[config.mk]
export PLATFORM = ihp-sg13g2
export DESIGN_NAME = mxfp8_block_quantizer
export DESIGN_NICKNAME = d
export VERILOG_FILES = /design/src/rtl/mxfp8_block_quantizer.sv
export SDC_FILE = /design/constraint.sdc
export NUM_CORES = 1
export LEC_CHECK = 0
export BUFFER_PORTS_ARGS = -buffer_cell sg13g2_buf_1
export CAP_MARGIN = 5
export CORE_MARGIN = 17
export CORE_UTILIZATION = 66
export DETAILED_ROUTE_END_ITERATION = 10
export PLACE_DENSITY = 0.84
export SYNTH_ARGS = -nofsm -noshare
export SYNTH_HDL_FRONTEND = slang
export SYNTH_SLANG_ARGS = --single-unit
[constraint.sdc]
create_clock -name clk -period 3.92 [get_ports clk]
set_clock_uncertainty 0.1 [all_clocks]
set_input_delay 0.196 -clock clk [delete_from_list [all_inputs] [get_ports clk]]
set_output_delay 0.196 -clock clk [all_outputs]
set_load 0.01 [all_outputs]
[src/rtl/mxfp8_block_quantizer.sv]
// BF16 -> MXFP8 block quantizer: buffers BLOCK BF16 values, derives a shared E8M0 scale
// from the largest exponent, then streams E4M3 elements. Optional macro: MXFP8_QUANT_RNE_EN.
module mxfp8_block_quantizer #(
    parameter int unsigned BLOCK = 8
) (
    input  logic        clk,
    input  logic        rst_n,
    input  logic        clear_i,
    input  logic        in_valid_i,
    output logic        in_ready_o,
    input  logic [15:0] in_bf16_i,
    output logic        out_valid_o,
    input  logic        out_ready_i,
    output logic [7:0]  out_scale_o,
    output logic [7:0]  out_elem_o,
    output logic        out_first_o,
    output logic        out_last_o
);
    localparam int unsigned CW = $clog2(BLOCK);
`ifdef MXFP8_QUANT_RNE_EN
    localparam bit RneEn = 1'b1;
`else
    localparam bit RneEn = 1'b0;
`endif

    typedef enum logic [1:0] {StFill, StScale, StDrain} state_e;

    state_e        state_q, state_d;
    logic [CW-1:0] cnt_q, cnt_d, idx_q, idx_d, idx_nxt;
    logic [7:0]    emax_q, emax_d;
    logic [7:0]    scale_q, scale_d, elem_q, elem_d, scale_calc, enc_s;
    logic          first_q, first_d, last_q, last_d;
    logic [15:0]   buf_q [BLOCK];
    logic [15:0]   enc_in;
    logic          buf_we;
    logic [7:0]    in_exp;

    function automatic logic [7:0] encode(input logic [15:0] v, input logic [7:0] s);
        logic              sign;
        logic [7:0]        ex;
        logic [6:0]        mant;
        logic signed [9:0] e;
        logic signed [9:0] sh;
        logic [2:0]        m;
        logic [3:0]        m4;
        logic              up;
        logic [15:0]       ext;
        logic [7:0]        r;
        sign = v[15];
        ex   = v[14:7];
        mant = v[6:0];
        e    = $signed({2'b00, ex}) - $signed({2'b00, s}) + 10'sd7;
        sh   = 10'sd1 - e;
        r    = {sign, 7'h00};
        m    = 3'd0;
        m4   = 4'd0;
        up   = 1'b0;
        ext  = 16'd0;
        if (ex == 8'h00) begin
            r = {sign, 7'h00};
        end else if (ex == 8'hFF) begin
            r = (mant != 7'd0) ? {sign, 7'h7F} : {sign, 7'h7E};
        end else if (e >= 10'sd1) begin
            m  = mant[6:4];
            up = RneEn && mant[3] && ((mant[2:0] != 3'd0) || m[0]);
            m4 = {1'b0, m} + {3'b000, up};
            if (m4[3]) begin
                e = e + 10'sd1;
            end
            m = m4[2:0];
            if (e > 10'sd15 || (e == 10'sd15 && m == 3'b111)) begin
                r = {sign, 7'h7E};
            end else begin
                r = {sign, e[3:0], m};
            end
        end else if (sh <= 10'sd9) begin
            // Hidden one at bit 15; fraction bits land in [14:12], guard [11], sticky below.
            ext = {1'b1, mant, 8'h00} >> sh[3:0];
            m   = ext[14:12];
            up  = RneEn && ext[11] && ((ext[10:0] != 11'd0) || m[0]);
            m4  = {1'b0, m} + {3'b000, up};
            r   = m4[3] ? {sign, 4'd1, 3'd0} : {sign, 4'd0, m4[2:0]};
        end
        return r;
    endfunction

    assign in_exp      = in_bf16_i[14:7];
    assign idx_nxt     = idx_q + 1'b1;
    assign scale_calc  = (emax_q > 8'd8) ? (emax_q - 8'd8) : 8'd0;
    assign enc_in      = (state_q == StScale) ? buf_q[0] : buf_q[idx_nxt];
    assign enc_s       = (state_q == StScale) ? scale_calc : scale_q;
    assign in_ready_o  = (state_q == StFill);
    assign out_valid_o = (state_q == StDrain);
    assign out_scale_o = scale_q;
    assign out_elem_o  = elem_q;
    assign out_first_o = first_q;
    assign out_last_o  = last_q;

    always_comb begin
        state_d = state_q;
        cnt_d   = cnt_q;
        idx_d   = idx_q;
        emax_d  = emax_q;
        scale_d = scale_q;
        elem_d  = elem_q;
        first_d = first_q;
        last_d  = last_q;
        buf_we  = 1'b0;
        if (clear_i) begin
            state_d = StFill;
            cnt_d   = '0;
            idx_d   = '0;
            emax_d  = 8'd0;
        end else begin
            unique case (state_q)
                StFill: begin
                    if (in_valid_i) begin
                        buf_we = 1'b1;
                        if (in_exp != 8'h00 && in_exp != 8'hFF && in_exp > emax_q) begin
                            emax_d = in_exp;
                        end
                        cnt_d = cnt_q + 1'b1;
                        if (cnt_q == CW'(BLOCK - 1)) begin
                            state_d = StScale;
                        end
                    end
                end
                StScale: begin
                    state_d = StDrain;
                    idx_d   = '0;
                    scale_d = scale_calc;
                    elem_d  = encode(enc_in, enc_s);
                    first_d = 1'b1;
                    last_d  = 1'b0;
                end
                StDrain: begin
                    if (out_ready_i) begin
                        if (idx_q == CW'(BLOCK - 1)) begin
                            state_d = StFill;
                            idx_d   = '0;
                            emax_d  = 8'd0;
                        end else begin
                            idx_d   = idx_nxt;
                            elem_d  = encode(enc_in, enc_s);
                            first_d = 1'b0;
                            last_d  = (idx_nxt == CW'(BLOCK - 1));
                        end
                    end
                end
                default: state_d = StFill;
            endcase
        end
    end

    always_ff @(posedge clk or negedge rst_n) begin
        if (!rst_n) begin
            state_q <= StFill;
            cnt_q   <= '0;
            idx_q   <= '0;
            emax_q  <= 8'd0;
            scale_q <= 8'd0;
            elem_q  <= 8'd0;
            first_q <= 1'b0;
            last_q  <= 1'b0;
        end else begin
            state_q <= state_d;
            cnt_q   <= cnt_d;
            idx_q   <= idx_d;
            emax_q  <= emax_d;
            scale_q <= scale_d;
            elem_q  <= elem_d;
            first_q <= first_d;
            last_q  <= last_d;
        end
    end

    always_ff @(posedge clk or negedge rst_n) begin
        if (!rst_n) begin
            for (int i = 0; i < BLOCK; i++) begin
                buf_q[i] <= 16'd0;
            end
        end else if (buf_we) begin
            buf_q[cnt_q] <= in_bf16_i;
        end
    end
endmodule

==> results of run 1 <==
[cells in the mapped netlist, types with 3 or more instances]
cell / count
a21oi_1: 47
nand4_1: 17
inv_1: 22
buf_2: 15
xor2_1: 4
nand3_1: 29
nor2b_1: 18
a22oi_1: 22
mux4_1: 16
nor3_1: 17
nor2_1: 39
mux2_1: 144
nor4_1: 15
o21ai_1: 50
a21o_1: 15
or2_1: 11
dfrbpq_1: 162
and4_1: 5
nand3b_1: 3
buf_4: 6
nand2b_1: 19
buf_1: 72
a221oi_1: 17
xnor2_1: 17
or4_1: 3
nand2_1: 68
and3_1: 4
and2_1: 30
or3_1: 7
[power by group through the flow]
stage	Clock, mW	Combinational (mW)	Sequential [mW]
floorplan	0	0.525	2.60
global placement	0	0.625	2.63
detailed placement	0	0.651	2.65
CTS	1.76	0.668	2.63
global route	1.84	0.736	2.65
finish	1.77	0.682	2.64
[critical path, cell delays in order (launching register included)]
cell and delay, ns:
dfrbpq_1 0.17, buf_1 0.16, buf_1 0.20, buf_1 0.22, nor2_1 0.14, a221oi_1 0.17, nand4_1 0.36, nand2_2 0.16
xnor2_1 0.25, nor4_1 0.18, o21ai_1 0.11, a221oi_1 0.27, o21ai_1 0.09, o21ai_1 0.15, a21o_2 0.20, nand3_1 0.09
a21oi_2 0.08
[final timing paths]
path	from	endpoint	slack, ns	cells after the start
hold / removal	in_bf16_i[15]	buf_q[15]	0.02	2
hold reg to reg	out_elem_o[7]	out_elem_o[7]	0.19	2
setup reg to reg	idx_q[1]	out_elem_o[0]	0.67	16
min in group asynchronous	rst_n	buf_q[53]	0.10	1
setup / recovery	idx_q[1]	out_elem_o[0]	0.67	16
max in group asynchronous	rst_n	out_scale_o[0]	2.52	6
[cell type report]
class / instances / area [sq um]
flip-flops and latches: 162 / 7936
multi-input cells: 626 / 7760
fillers: 943 / 6261
clock buffers: 49 / 1504
repair buffers: 128 / 956.2
inverters: 22 / 119.8
clock inverters: 2 / 10.89
[flip-flops by register name (all words and copies together) (netlist names)]
register / flops
out_scale_o: 8
emax_q: 8
out_first_o: 1
idx_q: 3
cnt_q: 3
out_last_o: 1
state_q: 2
out_elem_o: 8
buf_q: 128
[layer usage]
metal   wire length [um]  share of wire [%]  GRT usage [%]
Metal3             14070                 42          18.20
Metal4              2647                7.9          1.142
Metal2             16870                 50          31.31
Metal5                20              0.060              0
[cells in the final DEF (no fill, tap or decap), types with 2 or more instances in the layout]
master	instances
a21o_1	15
a21oi_1	47
a21oi_2	2
a221oi_1	17
a22oi_1	22
and2_1	30
and3_1	4
and4_1	5
buf_1	125
buf_16	16
buf_8	33
dfrbpq_1	162
dlygate4sd3_1	3
inv_1	24
mux2_1	144
mux4_1	16
nand2_1	68
nand2_2	2
nand2b_1	19
nand3_1	29
nand3b_1	3
nand4_1	17
nor2_1	39
nor2b_1	18
nor3_1	17
nor4_1	15
nor4_2	2
o21ai_1	50
or2_1	11
or3_1	7
or4_1	3
xnor2_1	17
xor2_1	4
[kinds of logic (layout without fill, tap and decap cells)]
logic type      Yosys count  count (layout)
compound gates          154             154
simple gates            291             291
buf+inv                 119             201
flops                   162             162
xor+xnor                 21              21
mux                     160             160
==> impl_metrics.csv, run 1 <==
group,metric,value,unit
worst_setup_path,crit_path_start_kind,"flip-flop",
synth,synth_compound_area_share,9.578,%
layout,finalNonFillerCells,989,
clock_tree,cts_setup_buffers,0,
power,p_leak,532.9,nW
floorplanning,die_w,193.1,um
timing,fanout_violations,1,
clock_tree,htree_levels,5,
synth,synthesis.area,16700,sq um
place,place_area,16720,sq um
power,p_per_area,278.1,nW/um^2
layout,drive_gt1_share,5.865,%
timing,worst_pin_slew,0.6892,ns
synth,synth.area.top_cells,"dfrbpq_1 (48%), mux2_1 (16%), mux4_1 (3.7%)",
timing,clock.fmax,308.0,MHz
synth,ys_ff_latch,162,
timing,slew_viol_final,0,
synth,synthSimpleGateAreaFrac,15.77,%
floorplanning,core_area,24550,sq um
power,pwr-share-seq,51.8,%
floorplanning,io_pins,41,
place,dp_hpwl,24020,um
drt,drt-vias-per-instance,7.694,
timing,slew_headroom,72.51,%
layout,final_area,18290,sq um
power,total_power,5.085,mW
timing,whs,0.02471,ns
grt,grt_first_pass_wirelength,53370,um
worst_setup_path,crit_arrival,3.39,ns
grt,grt.overflow.total,0,
drt,num_vias,7609,
synth,synth_comb_area_leader,"multiplexers",
worst_setup_path,endpoint_kind,"flip-flop",
power,internal-power,4.063,mW
run_status,outcome,"complete, but fails checks",
synth,synth.avg_cell_area,18.41,sq um
drt,drc,0,
drt,wirelength,33610,um
timing,final.period_utilization,82.82,%
layout,final_nets,1010,
layout,antenna-diode-count,0,
synth,synth.top_cell.area_share,47.53,%
clock_tree,cts.clk_slew.worst_paths,0.03,ns
synth,yosysTopAreaCell,"dfrbpq_1",
layout,final_util,74.49,%
grt,grt_pass1_vias,7613,
worst_setup_path,cp.required,4.06,ns
worst_setup_path,worstSetupPathType,"flip-flop to flip-flop",
timing,setup_tns,0,ns
layout,syn_to_final_growth,9.507,%
place,place_congestion,0.5001,
drt,dr.pass1.iters,5,
clock_tree,cts_tree,"built",
timing,fin_crit,3.247,ns
synth,yosysSeqAreaShare,47.53,%
floorplanning,die_h,193.1,um
drt,antenna_left,0,
clock_tree,post_cts_resized,0,
floorplanning,die-area,37280,sq um
power,p_sw_share,20.09,%
clock_tree,clockBufferDepth,3,
power,ir_worst_vdd,3.265,mV
timing,grt_setup_unrepaired,"no",
synth,yosys-mux-area-fraction,19.30,%
place,dp_slack,0.8699,ns
clock_tree,cts_sinks,162,
min_path,hp-class,"input port to flip-flop",
place,port_buffers,40,
synth,synth_xor_area_share,1.825,%
synth,syn_inst,907,
drt,avgRoutedWirePerCell,33.98,um
grt,antenna_found_initial,0,
grt,grt_usage,12.28,%
clock_tree,root_buffer,"buf_8",
timing,hold_viol,0,
worst_setup_path,crit_fanout,8,
synth,syn_nets,928,
floorplanning,initial_core_util,68.03,%
drt,drtIter0Drc,652,
clock_tree,hold_buffers,3,
synth,synth_ff_type,"dfrbpq_1",
floorplanning,tap_cells,0,
place,place_inst,935,
power,combPwrFrac,13.4,%
synth,yosys_warnings,1,
timing,setup_viol_count_final,0,
clock_tree,cts-buffers-inserted,49,
clock_tree,clock_latency,0.37,ns
grt,grt_max_degree,17,
run_status,violations,"max-fanout violations",
synth,yosysUniqueCellTypes,37,
timing,layout_setup_ws,0.6733,ns
power,p_clk_share,34.7,%
power,power.switching,1.021,mW
flow_run,drv_cap,0,
floorplanning,fp-row-count,41,
Power figures use the tool's default switching activity.
==> run 2: changes to the inputs <==
--- a/config.mk
+++ b/config.mk
@@ -8,9 +8,9 @@
 export BUFFER_PORTS_ARGS = -buffer_cell sg13g2_buf_1
 export CAP_MARGIN = 5
 export CORE_MARGIN = 17
-export CORE_UTILIZATION = 66
+export CORE_UTILIZATION = 56
 export DETAILED_ROUTE_END_ITERATION = 10
-export PLACE_DENSITY = 0.84
+export PLACE_DENSITY = 0.75
 export SYNTH_ARGS = -nofsm -noshare
 export SYNTH_HDL_FRONTEND = slang
 export SYNTH_SLANG_ARGS = --single-unit
==> constraint.sdc (replaced) <==
create_clock -name clk -period 2.71 [get_ports clk]
set_clock_uncertainty 0.1 [all_clocks]
set_input_delay 0.1355 -clock clk [delete_from_list [all_inputs] [get_ports clk]]
set_output_delay 0.1355 -clock clk [all_outputs]
set_load 0.01 [all_outputs]
==> run 2 against run 1 <==
Effect of this change:
- sequential power is 44% higher
- worst setup slack lost 0.56 ns
- via count down 4.6%
- worst hold slack improved by 0.024 ns
- critical path type unchanged
- non-clock buffer count increased by 58
- the flow still finishes with violations (max-fanout violations)
==> impl_metrics.csv, run 2 (synthesized netlist as in run 1, its figures left out) <==
group,metric,value,unit
layout,final_util,64.67,%
min_path,hp-class,"input port to flip-flop",
clock_tree,cts_sinks,162,
power,p_per_area,387.6,nW/um^2
drt,antenna_left,0,
place,place_congestion,0.4497,
worst_setup_path,crit_family,"simple AND/OR/NAND/NOR gates",
layout,fill_cells,1364,
timing,grt_setup_unrepaired,"no",
run_status,violations,"max-fanout violations",
floorplanning,initial_core_util,56.97,%
timing,setup_viol_count_final,0,
power,p_clk_share,34.5,%
power,combPwrFrac,13.8,%
worst_setup_path,endpoint_kind,"flip-flop",
layout,final_area,18960,sq um
run_status,outcome,"complete, but fails checks",
clock_tree,cts.clk_slew.worst_paths,0.03,ns
timing,final.period_utilization,95.88,%
timing,clock.fmax,384.8,MHz
floorplanning,die_w,206.7,um
drt,wirelength,31600,um
place,port_buffers,40,
timing,fin_crit,2.598,ns
drt,metal2_length,17040,um
grt,grt.overflow.total,0,
clock_tree,htree_levels,5,
worst_setup_path,crit_arrival,2.75,ns
layout,antenna-diode-count,0,
floorplanning,die-area,42720,sq um
clock_tree,clock_latency,0.38,ns
drt,dr.pass1.iters,5,
power,p_leak,787.0,nW
grt,grt_usage,9.982,%
drt,drt-vias-per-instance,6.930,
layout,final_cell_mix,"dfrbpq_1 (160), buf_1 (156), mux2_1 (144), nand2_1 (67), o21ai_1 (50)",
power,p_sw_share,19.39,%
grt,grt_max_degree,17,
timing,slew_headroom,78.12,%
layout,largest_register_ffs,128,
timing,slew_viol_final,0,
power,pwr-share-seq,51.8,%
timing,fanout_violations,1,
drt,drtIter0Drc,395,
power,total_power,7.348,mW
power,internal-power,5.922,mW
drt,num_vias,7256,
layout,regArea,7940,sq um
place,dp_hpwl,23400,um
grt,grt_pass1_vias,7233,
clock_tree,clockBufferDepth,3,
grt,grt_first_pass_wirelength,49380,um
worst_setup_path,crit_fanout,7,
floorplanning,tap_cells,0,
clock_tree,cts_tree,"built",
layout,final_nets,1068,
layout,multi_input_area,7796,sq um
drt,wl_metal4,1213,um
drt,avgRoutedWirePerCell,30.18,um
floorplanning,io_pins,41,
floorplanning,die_h,206.7,um
power,ir_worst_vdd,13.68,mV
layout,regMostFlops,"buf_q",
timing,hold_viol,0,
worst_setup_path,crit_path_start_kind,"flip-flop",
worst_setup_path,worstPathCellList,"buf_1, and2_1, xnor2_1, buf_1, buf_1, mux2_1, mux2_1, or3_1, and2_1, and4_1, nor2_1, a21oi_1, o21ai_1, buf_1, a21o_1, nand3_1",
worst_setup_path,critPathMostFrequentCell,"buf_1",
drt,wl_metal3,13310,um
timing,worst_pin_slew,0.5486,ns
worst_setup_path,worstSetupPathType,"flip-flop to flip-flop",
place,place_area,16990,sq um
layout,syn_to_final_growth,13.52,%
worst_setup_path,critPathBufInv,4,
grt,antenna_found_initial,0,
worst_setup_path,cp.required,2.86,ns
flow_run,drv_cap,0,
floorplanning,fp-row-count,45,
clock_tree,root_buffer,"buf_8",
layout,drive_gt1_share,7.545,%
clock_tree,cts-buffers-inserted,49,
timing,setup_tns,0,ns
drt,drc,0,
layout,final_common_cell,"dfrbpq_1",
floorplanning,core_area,29310,sq um
power,power.switching,1.425,mW
worst_setup_path,critPathMaxStageDelay,0.22,ns
worst_setup_path,crit_path_top_delay_cell,"dfrbpq_2",
run 2: final cells by class:
| cell class | count | area share (%) |
|---|---|---|
| Inverter | 22 | 0.6317 |
| Timing Repair Buffer | 186 | 8.365 |
| Clock buffer | 49 | 7.935 |
| Multi-Input combinational cell | 626 | 41.13 |
| Clock inverter | 2 | 0.05743 |
| Sequential cell | 162 | 41.88 |
run 2: timing repair:
item / 4_1_cts / 5_1_grt
setup buffers: 0 / 14
cloned: 0 / 0
gates resized for setup: 0 / 10
pin swaps: 1 / 10
setup endpoints to repair: 1 / 7
endpoints found under the hold margin: 79 / 0
hold buffers: 18 / 0
run 2: final timing paths:
kind	start	end	slack (ns)	cells after the start
min reg2reg	buf_q[57]	buf_q[57]	0.19	2
min	in_bf16_i[9]	buf_q[9]	0.05	2
max in group asynchronous	rst_n	emax_q[0]	1.36	5
max	idx_q[0]	out_elem_o[1]	0.11	16
min in group asynchronous	rst_n	buf_q[64]	0.34	2
max reg2reg	idx_q[0]	out_elem_o[1]	0.11	16
run 2: per-stage QoR:
stage | hold WS [ns] | setup WS [ns] | cells
detailed placement | 0.1788 | -0.009040 | 964
CTS | 0.02835 | 0.00001155 | 1033
floorplan | 0.1325 | 0.3222 | 907
finish | 0.04831 | 0.1116 | 1047
global route | 0.02291 | 0.01320 | 1047
global placement | 0.1751 | 0.08461 | 964
run 2: worst register-to-register path, stage by stage (launching register included):
cell      delay [ns]
dfrbpq_2        0.22
buf_1           0.09
and2_1          0.18
xnor2_1         0.16
buf_1           0.14
buf_1           0.11
mux2_1          0.17
mux2_1          0.19
or3_1           0.19
and2_1          0.08
and4_1          0.10
nor2_1          0.11
a21oi_1         0.09
o21ai_1         0.20
buf_1           0.16
a21o_1          0.13
nand3_1         0.08
run 2: power by group through the flow:
stage / Sequential, mW / Clock [mW] / Combinational [mW]
4_1_cts: 3.80 / 2.55 / 0.974
2_1_floorplan: 3.77 / 0 / 0.759
3_5_place_dp: 3.82 / 0 / 0.947
5_1_grt: 3.83 / 2.66 / 1.11
3_3_place_gp: 3.82 / 0 / 0.931
6_report: 3.80 / 2.53 / 1.01
run 2: layer usage:
metal	vias up	part of all wire, %	GRT usage, %
Metal1	3640	-	-
Metal2	3397	54	25.93
Metal3	213	42	15.14
Metal4	6	3.8	0
Metal5	-	0.10	0
==> run 3: changes to the inputs <==
--- a/config.mk
+++ b/config.mk
@@ -7,10 +7,9 @@
 export LEC_CHECK = 0
 export BUFFER_PORTS_ARGS = -buffer_cell sg13g2_buf_1
 export CAP_MARGIN = 5
-export CORE_MARGIN = 17
-export CORE_UTILIZATION = 56
+export CORE_UTILIZATION = 66
 export DETAILED_ROUTE_END_ITERATION = 10
-export PLACE_DENSITY = 0.75
+export PLACE_DENSITY = 0.95
 export SYNTH_ARGS = -nofsm -noshare
 export SYNTH_HDL_FRONTEND = slang
 export SYNTH_SLANG_ARGS = --single-unit
==> constraint.sdc (replaced) <==
create_clock -name clk -period 3.14 [get_ports clk]
set_clock_uncertainty 0.1 [all_clocks]
set_input_delay 0.157 -clock clk [delete_from_list [all_inputs] [get_ports clk]]
set_output_delay 0.157 -clock clk [all_outputs]
set_load 0.01 [all_outputs]
==> run 3 against run 2 <==
Effect of this change:
- the flow still finishes with violations (max-fanout violations)
- non-clock buffer count fell by 32
- sequential power down 13%
- maximum frequency down 14%
- final cell count is 3.1% lower
- critical endpoint is now out_elem_o[0]
- largest power group unchanged
==> impl_metrics.csv, run 3 (synthesized netlist as in run 1, its figures left out) <==
group,metric,value,unit
layout,final_cell_mix,"dfrbpq_1 (162), mux2_1 (144), buf_1 (134), nand2_1 (68), o21ai_1 (50)",
layout,antenna-diode-count,0,
drt,wl_metal4,6702,um
worst_setup_path,endpoint_kind,"flip-flop",
timing,slew_viol_final,0,
drt,metal2_length,18430,um
min_path,hp-class,"input port to flip-flop",
worst_setup_path,crit_path_start_kind,"flip-flop",
worst_setup_path,worstSetupPathType,"flip-flop to flip-flop",
worst_setup_path,crit_fanout,8,
drt,num_vias,8599,
floorplanning,die_w,194.1,um
clock_tree,cts-buffers-inserted,49,
drt,wirelength,40810,um
clock_tree,clock_latency,0.38,ns
timing,hold_viol,0,
place,dp_hpwl,24580,um
grt,grt_first_pass_wirelength,61080,um
drt,drt-vias-per-instance,8.472,
clock_tree,root_buffer,"buf_8",
floorplanning,fp-row-count,41,
timing,final.period_utilization,96.28,%
drt,dr.pass1.iters,5,
floorplanning,initial_core_util,68.03,%
layout,regMostFlops,"buf_q",
timing,setup_viol_count_final,0,
floorplanning,core_area,24550,sq um
drt,avgRoutedWirePerCell,40.20,um
power,p_leak,544.2,nW
layout,final_nets,1036,
layout,final_common_cell,"dfrbpq_1",
grt,grt_pass1_vias,8136,
clock_tree,cts_tree,"built",
grt,grt_max_degree,17,
clock_tree,cts.clk_slew.worst_paths,0.03,ns
floorplanning,die_h,194.1,um
place,port_buffers,40,
timing,clock.fmax,330.8,MHz
grt,grt.overflow.total,0,
layout,fill_cells,822,
worst_setup_path,crit_arrival,3.17,ns
floorplanning,tap_cells,0,
timing,fanout_violations,1,
clock_tree,cts_sinks,162,
layout,final_area,18590,sq um
drt,antenna_left,0,
floorplanning,die-area,37660,sq um
layout,final_util,75.73,%
run_status,outcome,"complete, but fails checks",
timing,slew_headroom,75.13,%
drt,drc,0,
timing,fin_crit,3.023,ns
run_status,violations,"max-fanout violations",
layout,multi_input_area,7764,sq um
power,ir_worst_vdd,8.627,mV
timing,worst_pin_slew,0.6235,ns
drt,dr.max_layer_used,"Metal5",
place,place_area,16730,sq um
clock_tree,htree_levels,5,
layout,syn_to_final_growth,11.32,%
flow_run,drv_cap,0,
worst_setup_path,cp.required,3.29,ns
grt,antenna_found_initial,0,
grt,grt_usage,14.43,%
layout,regArea,7936,sq um
drt,wl_metal3,15520,um
clock_tree,clockBufferDepth,3,
floorplanning,io_pins,41,
power,total_power,6.495,mW
place,place_congestion,0.5217,
drt,drtIter0Drc,1113,
power,p_per_area,349.4,nW/um^2
layout,drive_gt1_share,6.404,%
layout,largest_register_ffs,128,
[run 3: final timing paths]
| check | slack, ns | endpoint | depth (start not counted) | from |
|---|---|---|---|---|
| setup / recovery | 0.12 | out_elem_o[0] | 14 | idx_q[0] |
| hold / removal | 0.02 | buf_q[16] | 2 | in_bf16_i[0] |
| setup reg to reg | 0.12 | out_elem_o[0] | 14 | idx_q[0] |
| hold reg to reg | 0.19 | out_elem_o[6] | 2 | out_elem_o[6] |
| max in group asynchronous | 1.52 | buf_q[16] | 6 | rst_n |
| min in group asynchronous | 0.34 | buf_q[14] | 2 | rst_n |
[run 3: power breakdown]
group | internal, mW | switching, mW | total (mW)
Sequential | 3.16 | 0.145 | 3.31
Clock | 1.51 | 0.737 | 2.25
Combinational | 0.423 | 0.512 | 0.935
[run 3: what timing repair did]
action / CTS / global route
setup buffers: 0 / 14
setup endpoints to repair: 0 / 7
resized for setup: 0 / 1
hold buffers: 14 / 0
hold endpoints to repair: 43 / 0
[run 3: critical path, cell delays in order (launching register included)]
cell,delay (ns)
dfrbpq_1,0.29
buf_1,0.26
mux2_1,0.22
a221oi_1,0.17
nand4_1,0.29
nand2_1,0.19
xnor2_1,0.30
xnor2_1,0.30
nand2b_1,0.17
nor3_1,0.14
a21oi_1,0.07
a21oi_1,0.11
a21o_1,0.10
nand3_1,0.10
a21oi_2,0.07
[run 3: metrics by stage]
step	instances	hold WS (ns)	setup WS (ns)	TNS [ns]
finish	1015	0.02105	0.1169	0
global route	1015	-0.003586	-0.07009	-0.1510
CTS	1001	0.002498	0.1247	0
detailed placement	936	0.1865	0.2194	0
global placement	936	0.1752	0.3647	0
floorplan	907	0.1540	0.7522	0
[run 3: metal layers]
layer	up-vias	GRT usage [%]
Metal1	3583	-
Metal2	4049	36.84
Metal3	927	19.35
Metal4	40	3.807
Metal5	-	0
[run 3: final cells by class]
cell class	count	area share, %
sequential	162	42.69
clock buffer	49	8.091
inverter	22	0.6442
timing repair buffer	154	6.754
multi-input combinational	626	41.76
clock inverter	2	0.05856
